===== src/rtl/pipelined_adder.sv =====
// Pipelined ripple-carry adder/subtractor: one SLICE-bit carry slice per stage, carry registered between slices.
// Latency STAGES cycles from accepted beat to out_valid; one beat per clock when not stalled.
// A held output (out_valid && !out_ready) freezes every stage and drops in_ready; bubbles are not squeezed out.
module pipelined_adder #(
    parameter int WIDTH  = 16,
    parameter int STAGES = 4
) (
    input  logic             clk,
    input  logic             rst,
    input  logic             in_valid,
    output logic             in_ready,
    input  logic [WIDTH-1:0] a,
    input  logic [WIDTH-1:0] b,
    input  logic             cin,
    input  logic             sub,
    output logic             out_valid,
    input  logic             out_ready,
    output logic [WIDTH-1:0] sum,
    output logic             cout,
    output logic             ovf
);

    localparam int SLICE = WIDTH / STAGES;

    if (STAGES < 1 || WIDTH < 1 || (WIDTH % STAGES) != 0) begin : g_bad_param
        $error("pipelined_adder: WIDTH must be a non-zero multiple of STAGES");
    end

    // Operands travel with the beat; res fills in from the LSB slice upward as stages complete.
    typedef struct packed {
        logic [WIDTH-1:0] opa;
        logic [WIDTH-1:0] opb;
        logic [WIDTH-1:0] res;
        logic             carry;
        logic             ovf;
    } stage_t;

    stage_t            src       [STAGES];
    stage_t            pipe_d    [STAGES];
    stage_t            pipe_q    [STAGES];
    logic [SLICE:0]    slice_sum [STAGES];
    logic [STAGES-1:0] vld_q;
    logic              advance;

    assign advance   = !out_valid || out_ready;
    assign in_ready  = advance;
    assign out_valid = vld_q[STAGES-1];
    assign sum       = pipe_q[STAGES-1].res;
    assign cout      = pipe_q[STAGES-1].carry;
    assign ovf       = pipe_q[STAGES-1].ovf;

    always_comb begin
        src[0].opa   = a;
        src[0].opb   = sub ? ~b : b;
        src[0].res   = '0;
        src[0].carry = cin ^ sub;
        src[0].ovf   = 1'b0;
        for (int k = 1; k < STAGES; k++) begin
            src[k] = pipe_q[k-1];
        end
        for (int k = 0; k < STAGES; k++) begin
            slice_sum[k] = {1'b0, src[k].opa[k*SLICE +: SLICE]}
                         + {1'b0, src[k].opb[k*SLICE +: SLICE]}
                         + {{SLICE{1'b0}}, src[k].carry};
            pipe_d[k]                        = src[k];
            pipe_d[k].res[k*SLICE +: SLICE]  = slice_sum[k][SLICE-1:0];
            pipe_d[k].carry                  = slice_sum[k][SLICE];
            // Carry into the MSB is a^b^s at that bit; only the last stage's value is ever observed.
            pipe_d[k].ovf = slice_sum[k][SLICE] ^ src[k].opa[WIDTH-1]
                          ^ src[k].opb[WIDTH-1] ^ slice_sum[k][SLICE-1];
        end
    end

    always_ff @(posedge clk) begin
        if (rst) begin
            vld_q <= '0;
            for (int k = 0; k < STAGES; k++) begin
                pipe_q[k] <= '0;
            end
        end else if (advance) begin
            vld_q[0] <= in_valid;
            if (in_valid) begin
                pipe_q[0] <= pipe_d[0];
            end
            for (int k = 1; k < STAGES; k++) begin
                vld_q[k] <= vld_q[k-1];
                if (vld_q[k-1]) begin
                    pipe_q[k] <= pipe_d[k];
                end
            end
        end
    end

endmodule

===== config.mk =====
export PLATFORM = asap7
export DESIGN_NAME = pipelined_adder
export DESIGN_NICKNAME = d
export VERILOG_FILES = /design/src/rtl/pipelined_adder.sv
export SDC_FILE = /design/constraint.sdc
export NUM_CORES = 1
export LEC_CHECK = 0
export BUFFER_PORTS_ARGS = -buffer_cell BUFx2_ASAP7_75t_R
export CAP_MARGIN = 20
export CORE_MARGIN = 3
export CORE_UTILIZATION = 25
export CORNER = BC
export DETAILED_ROUTE_END_ITERATION = 12
export SLEW_MARGIN = 20
export SYNTH_ARGS = -nofsm -noshare
export SYNTH_HDL_FRONTEND = slang
export SYNTH_SLANG_ARGS = --single-unit

===== constraint.sdc =====
# times in ps, capacitances in fF
create_clock -name clk -period 470 [get_ports clk]
set_input_delay 94 -clock clk [delete_from_list [all_inputs] [get_ports clk]]
set_output_delay 94 -clock clk [all_outputs]
set_load 1 [all_outputs]

==> impl_metrics.json, run 1 <==
{
  "grt_pass1_vias": 2935,
  "num_io_pins": 58,
  "dp_hpwl_um": 855,
  "wl_m2_um": 421,
  "vias": 3008,
  "clockBufferDepth": 2,
  "p_int_mw": 0.431,
  "min_path_cells": 1,
  "viasPerCell": 6.06,
  "portBuffers": 57,
  "skew_ps": 3.11,
  "hold_viol_final": 0,
  "drive_gt1_share_pct": 30.6,
  "synth_nets": 402,
  "synthTopCellsByCount": "DFFHQNx1, OAI22x1, INVx1",
  "clk_latency_ps": 49,
  "gp_congestion": 0.517,
  "syn_avg_cell_area_um2": 0.165,
  "period_share_pct": 55.2,
  "postSynth.asyncResetShare_pct": 0,
  "peakVddDrop_mv": 2.12,
  "yosysTopAreaCell": "DFFHQNx1",
  "rr_startpoint": "pipe_q[0][146]",
  "critPathMaxFanout": 17,
  "leakage_nw": 34.7,
  "grt_setup_unrepaired": "false",
  "synth_top_area_share_pct": 48.6,
  "slew_headroom_pct": 34.3,
  "cts_buffers": 9,
  "synth_ff_type": "DFFHQNx1",
  "grt_max_degree": 27,
  "routedWlPerCell_um": 2.10,
  "dp.cells": 482,
  "endpoint_kind": "flop",
  "grt_pass1_wl_um": 1600,
  "die_h_um": 21.3,
  "setup_violations": 0,
  "cts-htree-levels": 3,
  "outcome": "finished clean",
  "cts_sinks": 97,
  "synth_area_um2": 58.2,
  "clkPwrFrac_pct": 29.8,
  "netlist_instances": 352,
  "cp_data_arrival_time_ps": 298,
  "drtPass1Iterations": 4,
  "fin_setup_tns_ps": 0,
  "p_switching_mw": 0.145,
  "hold_end": "pipe_q[0][52]",
  "hp-start": "pipe_q[0][2]",
  "p_sw_share_pct": 25.2,
  "fmax_ghz": 3.85,
  "cap_violations": 0,
  "r2r_slack_ps": 246,
  "slew_viol_final": 0,
  "cts_resized": 0,
  "seq_area_frac_synth_pct": 48.6,
  "hold_buffers": 0,
  "ff2ff_path_depth": 7,
  "yosysUniqueCellTypes": 24,
  "p_comb_share_pct": 11.9,
  "die_x_um": 21.3,
  "grt_use_total_pct": 2.85,
  "p_seq_share_pct": 58.3,
  "m3WireLength_um": 396,
  "dieArea_um2": 452,
  "r2r_end": "pipe_q[0][150]",
  "final_antenna_net_count": 0,
  "hold_path.class": "reg2reg",
  "crit_type": "in2reg",
  "remaining_drc_errors": 0,
  "tightest_slew_ps": 210,
  "cts.clk_slew.worst_paths_ps": 19,
  "dr_wl_m4_um": 121,
  "fin_cells": 496,
  "synth_seq_cells": 97,
  "synthMostInstantiatedCell": "DFFHQNx1",
  "cp_data_required_time_ps": 508,
  "syn_to_final_growth_pct": 8.45,
  "rows": 55,
  "ys_top_cells_by_area": "DFFHQNx1, OAI22x1, XNOR2x2",
  "worst_setup_path_start_kind": "primary input",
  "drtIter0Drc": 116,
  "antenna_cells": 0,
  "start_util_pct": 25.7,
  "period_needed_ps": 260,
  "layout.nets": 433,
  "cts_tree": "built",
  "power.density_mw_per_mm2": 9130,
  "coreArea_um2": 226,
  "wl_um": 1040,
  "yosysWarnings": 1,
  "overflow": 0,
  "root_buffer": "BUFx4",
  "cts_setup_buffers": 0
}
## worst max-delay path, cell delays in order
cell and delay (ps):
BUFx2 35, XNOR2x2 36, FAx1 29, MAJx2 28
MAJx2 17, INVx1 8, FAx1 28, AO32x1 22
## power groups by stage
stage / Combinational [mW] / Clock (mW) / Sequential, mW
after global placement: 0.0667 / 0 / 0.348
after CTS: 0.0693 / 0.174 / 0.336
after detailed placement: 0.0693 / 0 / 0.348
after floorplan: 0.0644 / 0 / 0.347
after global routing: 0.0721 / 0.181 / 0.336
final: 0.0687 / 0.171 / 0.336
## state kept, by name, indices dropped and copies added, names as in the netlist
name	cells
pipe_q	93
vld_q	4
## logic make-up (layout without fill, tap and decap cells)
logic type | Yosys count | after routing | share of synthesized area, %
buffers and inverters | 98 | 132 | 12.2
AO/OA/AOI/OAI | 102 | 102 | 24.2
flip-flops | 97 | 97 | 48.6
adder cells (fa/ha/maj) | 22 | 22 | 6.47
XOR/XNOR | 26 | 26 | 7.17
AND/OR/NAND/NOR | 7 | 7 | 1.38
## routing by layer
metal	vias to the layer above	GRT usage [%]	part of all wire, %
M7	-	0	0
M6	0	0	0
M5	2	2.31	9.6
M4	47	1.86	12
M3	105	4.37	38
M2	1630	5.76	40
M1	1224	-	-
## cell usage in the layout (no fill, tap or decap), types with 2 or more instances in the layout
cell type	instances
MAJx2	10
XNOR2x2	19
XOR2x2	7
BUFx4f	2
AO21x2	2
FAx1	12
AO32x1	17
INVx1	57
OAI22x1	76
OAI21x1	5
OR3x1	3
BUFx2	57
BUFx12	2
DFFHQNx1	97
BUFx4	9
INVx3	2
## layout make-up
cell class              instances  area [um^2]
fillers                       994          163
flip-flops and latches         97         28.3
multi-input cells             157         22.8
repair buffers                 59         4.59
well taps                     110         3.21
inverters                      59         2.67
clock buffers                  12         1.39
clock inverters                 2        0.146
## worst max path at each step
stage	endpoint	cells after the start	from
2_1_floorplan	pipe_q[0][5]	9	sub
3_3_place_gp	pipe_q[0][5]	8	sub
3_5_place_dp	pipe_q[0][5]	8	sub
4_1_cts	pipe_q[0][5]	8	sub
5_1_grt	pipe_q[0][5]	8	sub
6_report	pipe_q[0][5]	8	sub
## through the flow
stage | total power, mW | worst slack, ps | utilization [%] | hold WS (ps) | area, um^2
floorplan | 0.411 | 161 | - | 34.3 | 58.2
global route | 0.589 | 205 | 27.9 | 33.7 | 63.1
CTS | 0.579 | 210 | 27.9 | 32.7 | 63.1
global placement | 0.415 | 160 | 27.0 | 35.3 | 61.1
finish | 0.576 | 210 | 27.9 | 32.7 | 63.1
detailed placement | 0.418 | 156 | 27.2 | 35.1 | 61.6
Note: power is estimated with default switching activity, not from simulation.
==> run 2: changes to the inputs <==
==> constraint.sdc (replaced) <==
# times in ps, capacitances in fF
create_clock -name clk -period 232 [get_ports clk]
set_input_delay 46.4 -clock clk [delete_from_list [all_inputs] [get_ports clk]]
set_output_delay 46.4 -clock clk [all_outputs]
set_load 1 [all_outputs]
==> impl_metrics.json, run 2 (synthesized netlist as in run 1, its figures left out) <==
{
  "period_share_pct": 95.3,
  "final_common_cell": "DFFHQNx1",
  "cts_buffers": 9,
  "grt_use_total_pct": 2.81,
  "path_depth": 7,
  "cts_resized": 0,
  "coreArea_um2": 226,
  "layout.nets": 440,
  "outcome": "finished clean",
  "fmax_ghz": 4.52,
  "overflow": 0,
  "wl_um": 1010,
  "hold_buffers": 0,
  "endpoint_kind": "flop",
  "critPathMaxFanout": 2,
  "dpl_cell_area_um2": 61.9,
  "drive_gt1_share_pct": 32.4,
  "num_io_pins": 58,
  "cp_data_arrival_time_ps": 257,
  "grt_max_degree": 23,
  "wl_m2_um": 372,
  "crit_buf_inv": 1,
  "portBuffers": 57,
  "reg_top3": "pipe_q (93), vld_q (4)",
  "dr_wl_m4_um": 145,
  "fin_ws_ps": 10.8,
  "drtPass1Iterations": 4,
  "rows": 55,
  "dieArea_um2": 452,
  "slew_headroom_pct": 71.8,
  "remaining_drc_errors": 0,
  "ff2ff_path_depth": 7,
  "hold_viol_final": 0,
  "cts_tree": "built",
  "grt_pass1_vias": 2949,
  "vias": 3023,
  "grt_pass1_wl_um": 1600,
  "root_buffer": "BUFx4",
  "fin_area_um2": 64.0,
  "cp_slowest_stage_delay_ps": 43,
  "gp_congestion": 0.516,
  "final_cell_mix": "DFFHQNx1, OAI22x1, BUFx2",
  "cp_cell_sequence": "INVx1 -> FAx1 -> MAJx2 -> MAJx2 -> FAx1 -> XOR2x2 -> OAI22x1",
  "fin_setup_tns_ps": 0,
  "largest_reg_flops": 93,
  "cap_violations": 0,
  "setup_violations": 0,
  "whs_ps": 10.1,
  "cp_data_required_time_ps": 268,
  "min_path_cells": 2,
  "cts_sinks": 97,
  "dp_hpwl_um": 855,
  "fillers": 954,
  "cts_setup_buffers": 0,
  "die_x_um": 21.3,
  "regMostFlops": "pipe_q",
  "drtIter0Drc": 106,
  "cts-htree-levels": 3,
  "routedWlPerCell_um": 2.01,
  "hold_path.class": "in2reg",
  "final_antenna_net_count": 0,
  "viasPerCell": 5.99,
  "clk_latency_ps": 50,
  "worst_setup_path_start_kind": "flop",
  "syn_to_final_growth_pct": 9.95,
  "peakVddDrop_mv": 4.53,
  "power.density_mw_per_mm2": 19300,
  "antenna_cells": 0,
  "worst_path_max_delay_cell": "DFFHQNx1",
  "m3WireLength_um": 406,
  "crit_family": "adder cells",
  "pre_cts_ws_ps": 9.32,
  "die_h_um": 21.3,
  "skew_ps": 3.83,
  "crit_type": "reg2reg",
  "period_needed_ps": 221,
  "start_util_pct": 25.7,
  "clockBufferDepth": 2,
  "tightest_slew_ps": 90.1,
  "grt_setup_unrepaired": "false",
  "cts.clk_slew.worst_paths_ps": 23,
  "slew_viol_final": 0,
  "leakage_nw": 35.5
}
run 2: final timing paths:
kind                       start             end  slack (ps)
hold reg to reg     pipe_q[0][5]   pipe_q[0][55]          33
setup reg to reg  pipe_q[0][146]  pipe_q[0][150]          11
hold / removal              a[9]   pipe_q[0][43]          10
setup / recovery  pipe_q[0][146]  pipe_q[0][150]          11
run 2: metrics by stage:
step           power [mW]  utilization [%]  std cells
2_1_floorplan       0.836                -        352
3_3_place_gp        0.845             27.4        489
5_1_grt              1.27             28.3        505
3_5_place_dp        0.847             27.4        489
4_1_cts              1.24             28.3        505
6_report             1.24             28.3        505
run 2: layer usage:
metal  global-route usage, %  up-vias
M1                         -     1240
M2                      5.21     1614
M3                      4.54      118
M4                      2.17       49
M5                      2.18        2
M6                         0        0
M7                         0        -
run 2: final cells by class:
cell class	count	area (um^2)	area share, %
clock buffers	12	1.66	2.60
multi-input cells	157	22.8	35.7
well taps	110	3.21	5.01
clock inverters	4	0.379	0.593
inverters	59	2.68	4.19
flip-flops and latches	97	28.3	44.2
repair buffers	66	4.94	7.73
run 2: power breakdown:
part	internal (mW)	switching, mW
registers	0.658	0.0211
clock network	0.197	0.219
logic	0.0666	0.0739
total	0.922	0.313
==> run 3: changes to the inputs <==
--- a/config.mk
+++ b/config.mk
@@ -7,7 +7,6 @@
 export LEC_CHECK = 0
 export BUFFER_PORTS_ARGS = -buffer_cell BUFx2_ASAP7_75t_R
 export CAP_MARGIN = 20
-export CORE_MARGIN = 3
 export CORE_UTILIZATION = 25
 export CORNER = BC
 export DETAILED_ROUTE_END_ITERATION = 12
==> impl_metrics.json, run 3 (synthesized netlist as in run 1, its figures left out) <==
{
  "r2r_slack_ps": 12,
  "multi_input_area_um2": 22.8,
  "final_common_cell": "DFFHQNx1",
  "cts_tree": "built",
  "cp_data_arrival_time_ps": 257,
  "fin_cells": 504,
  "cp_data_required_time_ps": 270,
  "clk_latency_ps": 48,
  "root_buffer": "BUFx4",
  "seqCellArea_um2": 28.3,
  "skew_ps": 3.02,
  "period_share_pct": 94.7,
  "hold_path.class": "in2reg",
  "cts.clk_slew.worst_paths_ps": 21,
  "peakVddDrop_mv": 4.46,
  "dieArea_um2": 298,
  "drive_gt1_share_pct": 31.9,
  "rows": 56,
  "reg_top3": "pipe_q (93), vld_q (4)",
  "coreArea_um2": 230,
  "cts-htree-levels": 3,
  "antenna_cells": 0,
  "min_path_cells": 2,
  "cts_resized": 0,
  "layout.nets": 437,
  "fmax_ghz": 4.55,
  "grt_max_degree": 27,
  "power.density_mw_per_mm2": 19300,
  "overflow": 0,
  "routedWlPerCell_um": 1.81,
  "grt_use_total_pct": 3.83,
  "remaining_drc_errors": 0,
  "regMostFlops": "pipe_q",
  "slew_viol_final": 0,
  "drtIter0Drc": 63,
  "grt_pass1_vias": 2940,
  "worst_setup_path_start_kind": "flop",
  "crit_type": "reg2reg",
  "die_h_um": 17.3,
  "fillers": 997,
  "num_io_pins": 58,
  "cts_sinks": 97,
  "period_needed_ps": 220,
  "dr_wl_m4_um": 63,
  "cap_violations": 0,
  "viasPerCell": 6.09,
  "hp-start": "a[7]",
  "syn_to_final_growth_pct": 9.52,
  "dp.cells": 488,
  "hold_end": "pipe_q[0][41]",
  "grt_setup_unrepaired": "false",
  "final_cell_mix": "DFFHQNx1, OAI22x1, BUFx2",
  "gp_congestion": 0.514,
  "r2r_end": "pipe_q[0][150]",
  "ff2ff_path_depth": 7,
  "wl_m2_um": 401,
  "rr_startpoint": "pipe_q[0][146]",
  "grt_pass1_wl_um": 1480,
  "m3WireLength_um": 401,
  "drtPass1Iterations": 2,
  "cts_buffers": 9,
  "final_antenna_net_count": 0,
  "outcome": "finished clean",
  "clockBufferDepth": 2,
  "cts_setup_buffers": 0,
  "setup_violations": 0,
  "slew_headroom_pct": 71.3,
  "whs_ps": 11.2,
  "hold_viol_final": 0,
  "vias": 3070,
  "critPathMaxFanout": 2,
  "largest_reg_flops": 93,
  "portBuffers": 57,
  "tightest_slew_ps": 91.7,
  "power.total_mw": 1.23,
  "wl_um": 910,
  "die_x_um": 17.3,
  "fin_setup_tns_ps": 0,
  "endpoint_kind": "flop",
  "dp_hpwl_um": 733,
  "leakage_nw": 35.2,
  "start_util_pct": 25.3,
  "hold_buffers": 0
}
## run 3: cell types whose count changed in the layout (fill, tap and decap cells not counted)
cell | previous run | this run
BUFx3 | 9 | 6
BUFx4f | 0 | 1
INVx3 | 2 | 3
INVx6 | 3 | 1
## run 3: power by group
part | internal [mW] | total (mW) | switching (mW) | leakage [nW]
clock | 0.202 | 0.409 | 0.208 | 1.65
sequential | 0.659 | 0.680 | 0.0211 | 15.9
combinational | 0.0654 | 0.139 | 0.0738 | 17.6
## run 3: final cells by class
type	instances	area share, %
Multi-Input combinational cell	157	35.8
Tap cell	112	5.13
Inverter	59	4.21
Sequential cell	97	44.4
Timing Repair Buffer	63	7.35
Clock inverter	3	0.343
Clock buffer	13	2.79
## run 3: stage by stage
stage,worst slack (ps),utilization (%),cell area [um^2]
after CTS,11.7,27.7,63.7
after floorplan,0.298,-,58.5
after global routing,3.87,27.7,63.7
after detailed placement,6.02,26.8,61.7
after global placement,9.54,26.8,61.7
final,12.2,27.7,63.7
## run 3: how the worst max path moves through the flow
stage              startpoint        endpoint  slack [ps]  cells past startpoint
6_report       pipe_q[0][146]  pipe_q[0][150]          12                      7
5_1_grt        pipe_q[0][146]  pipe_q[0][150]           4                      7
4_1_cts        pipe_q[0][146]  pipe_q[0][150]          12                      7
3_5_place_dp              sub    pipe_q[0][5]           6                      8
3_3_place_gp              sub    pipe_q[0][5]          10                      8
2_1_floorplan             sub    pipe_q[0][5]         0.3                      9
## run 3: routing by layer
metal	vias to the layer above	track usage, %	share of wire, %
M1	1233	-	-
M2	1688	8.67	44
M3	105	6.84	44
M4	44	1.65	6.9
M5	0	1.81	4.7
M6	0	0	0
M7	-	0	0
## run 3: worst max-delay path: stages, from the launching register on
cell	delay, ps
DFFHQNx1	43
INVx1	15
FAx1	25
MAJx2	26
MAJx2	21
FAx1	41
XOR2x2	28
OAI22x1	10
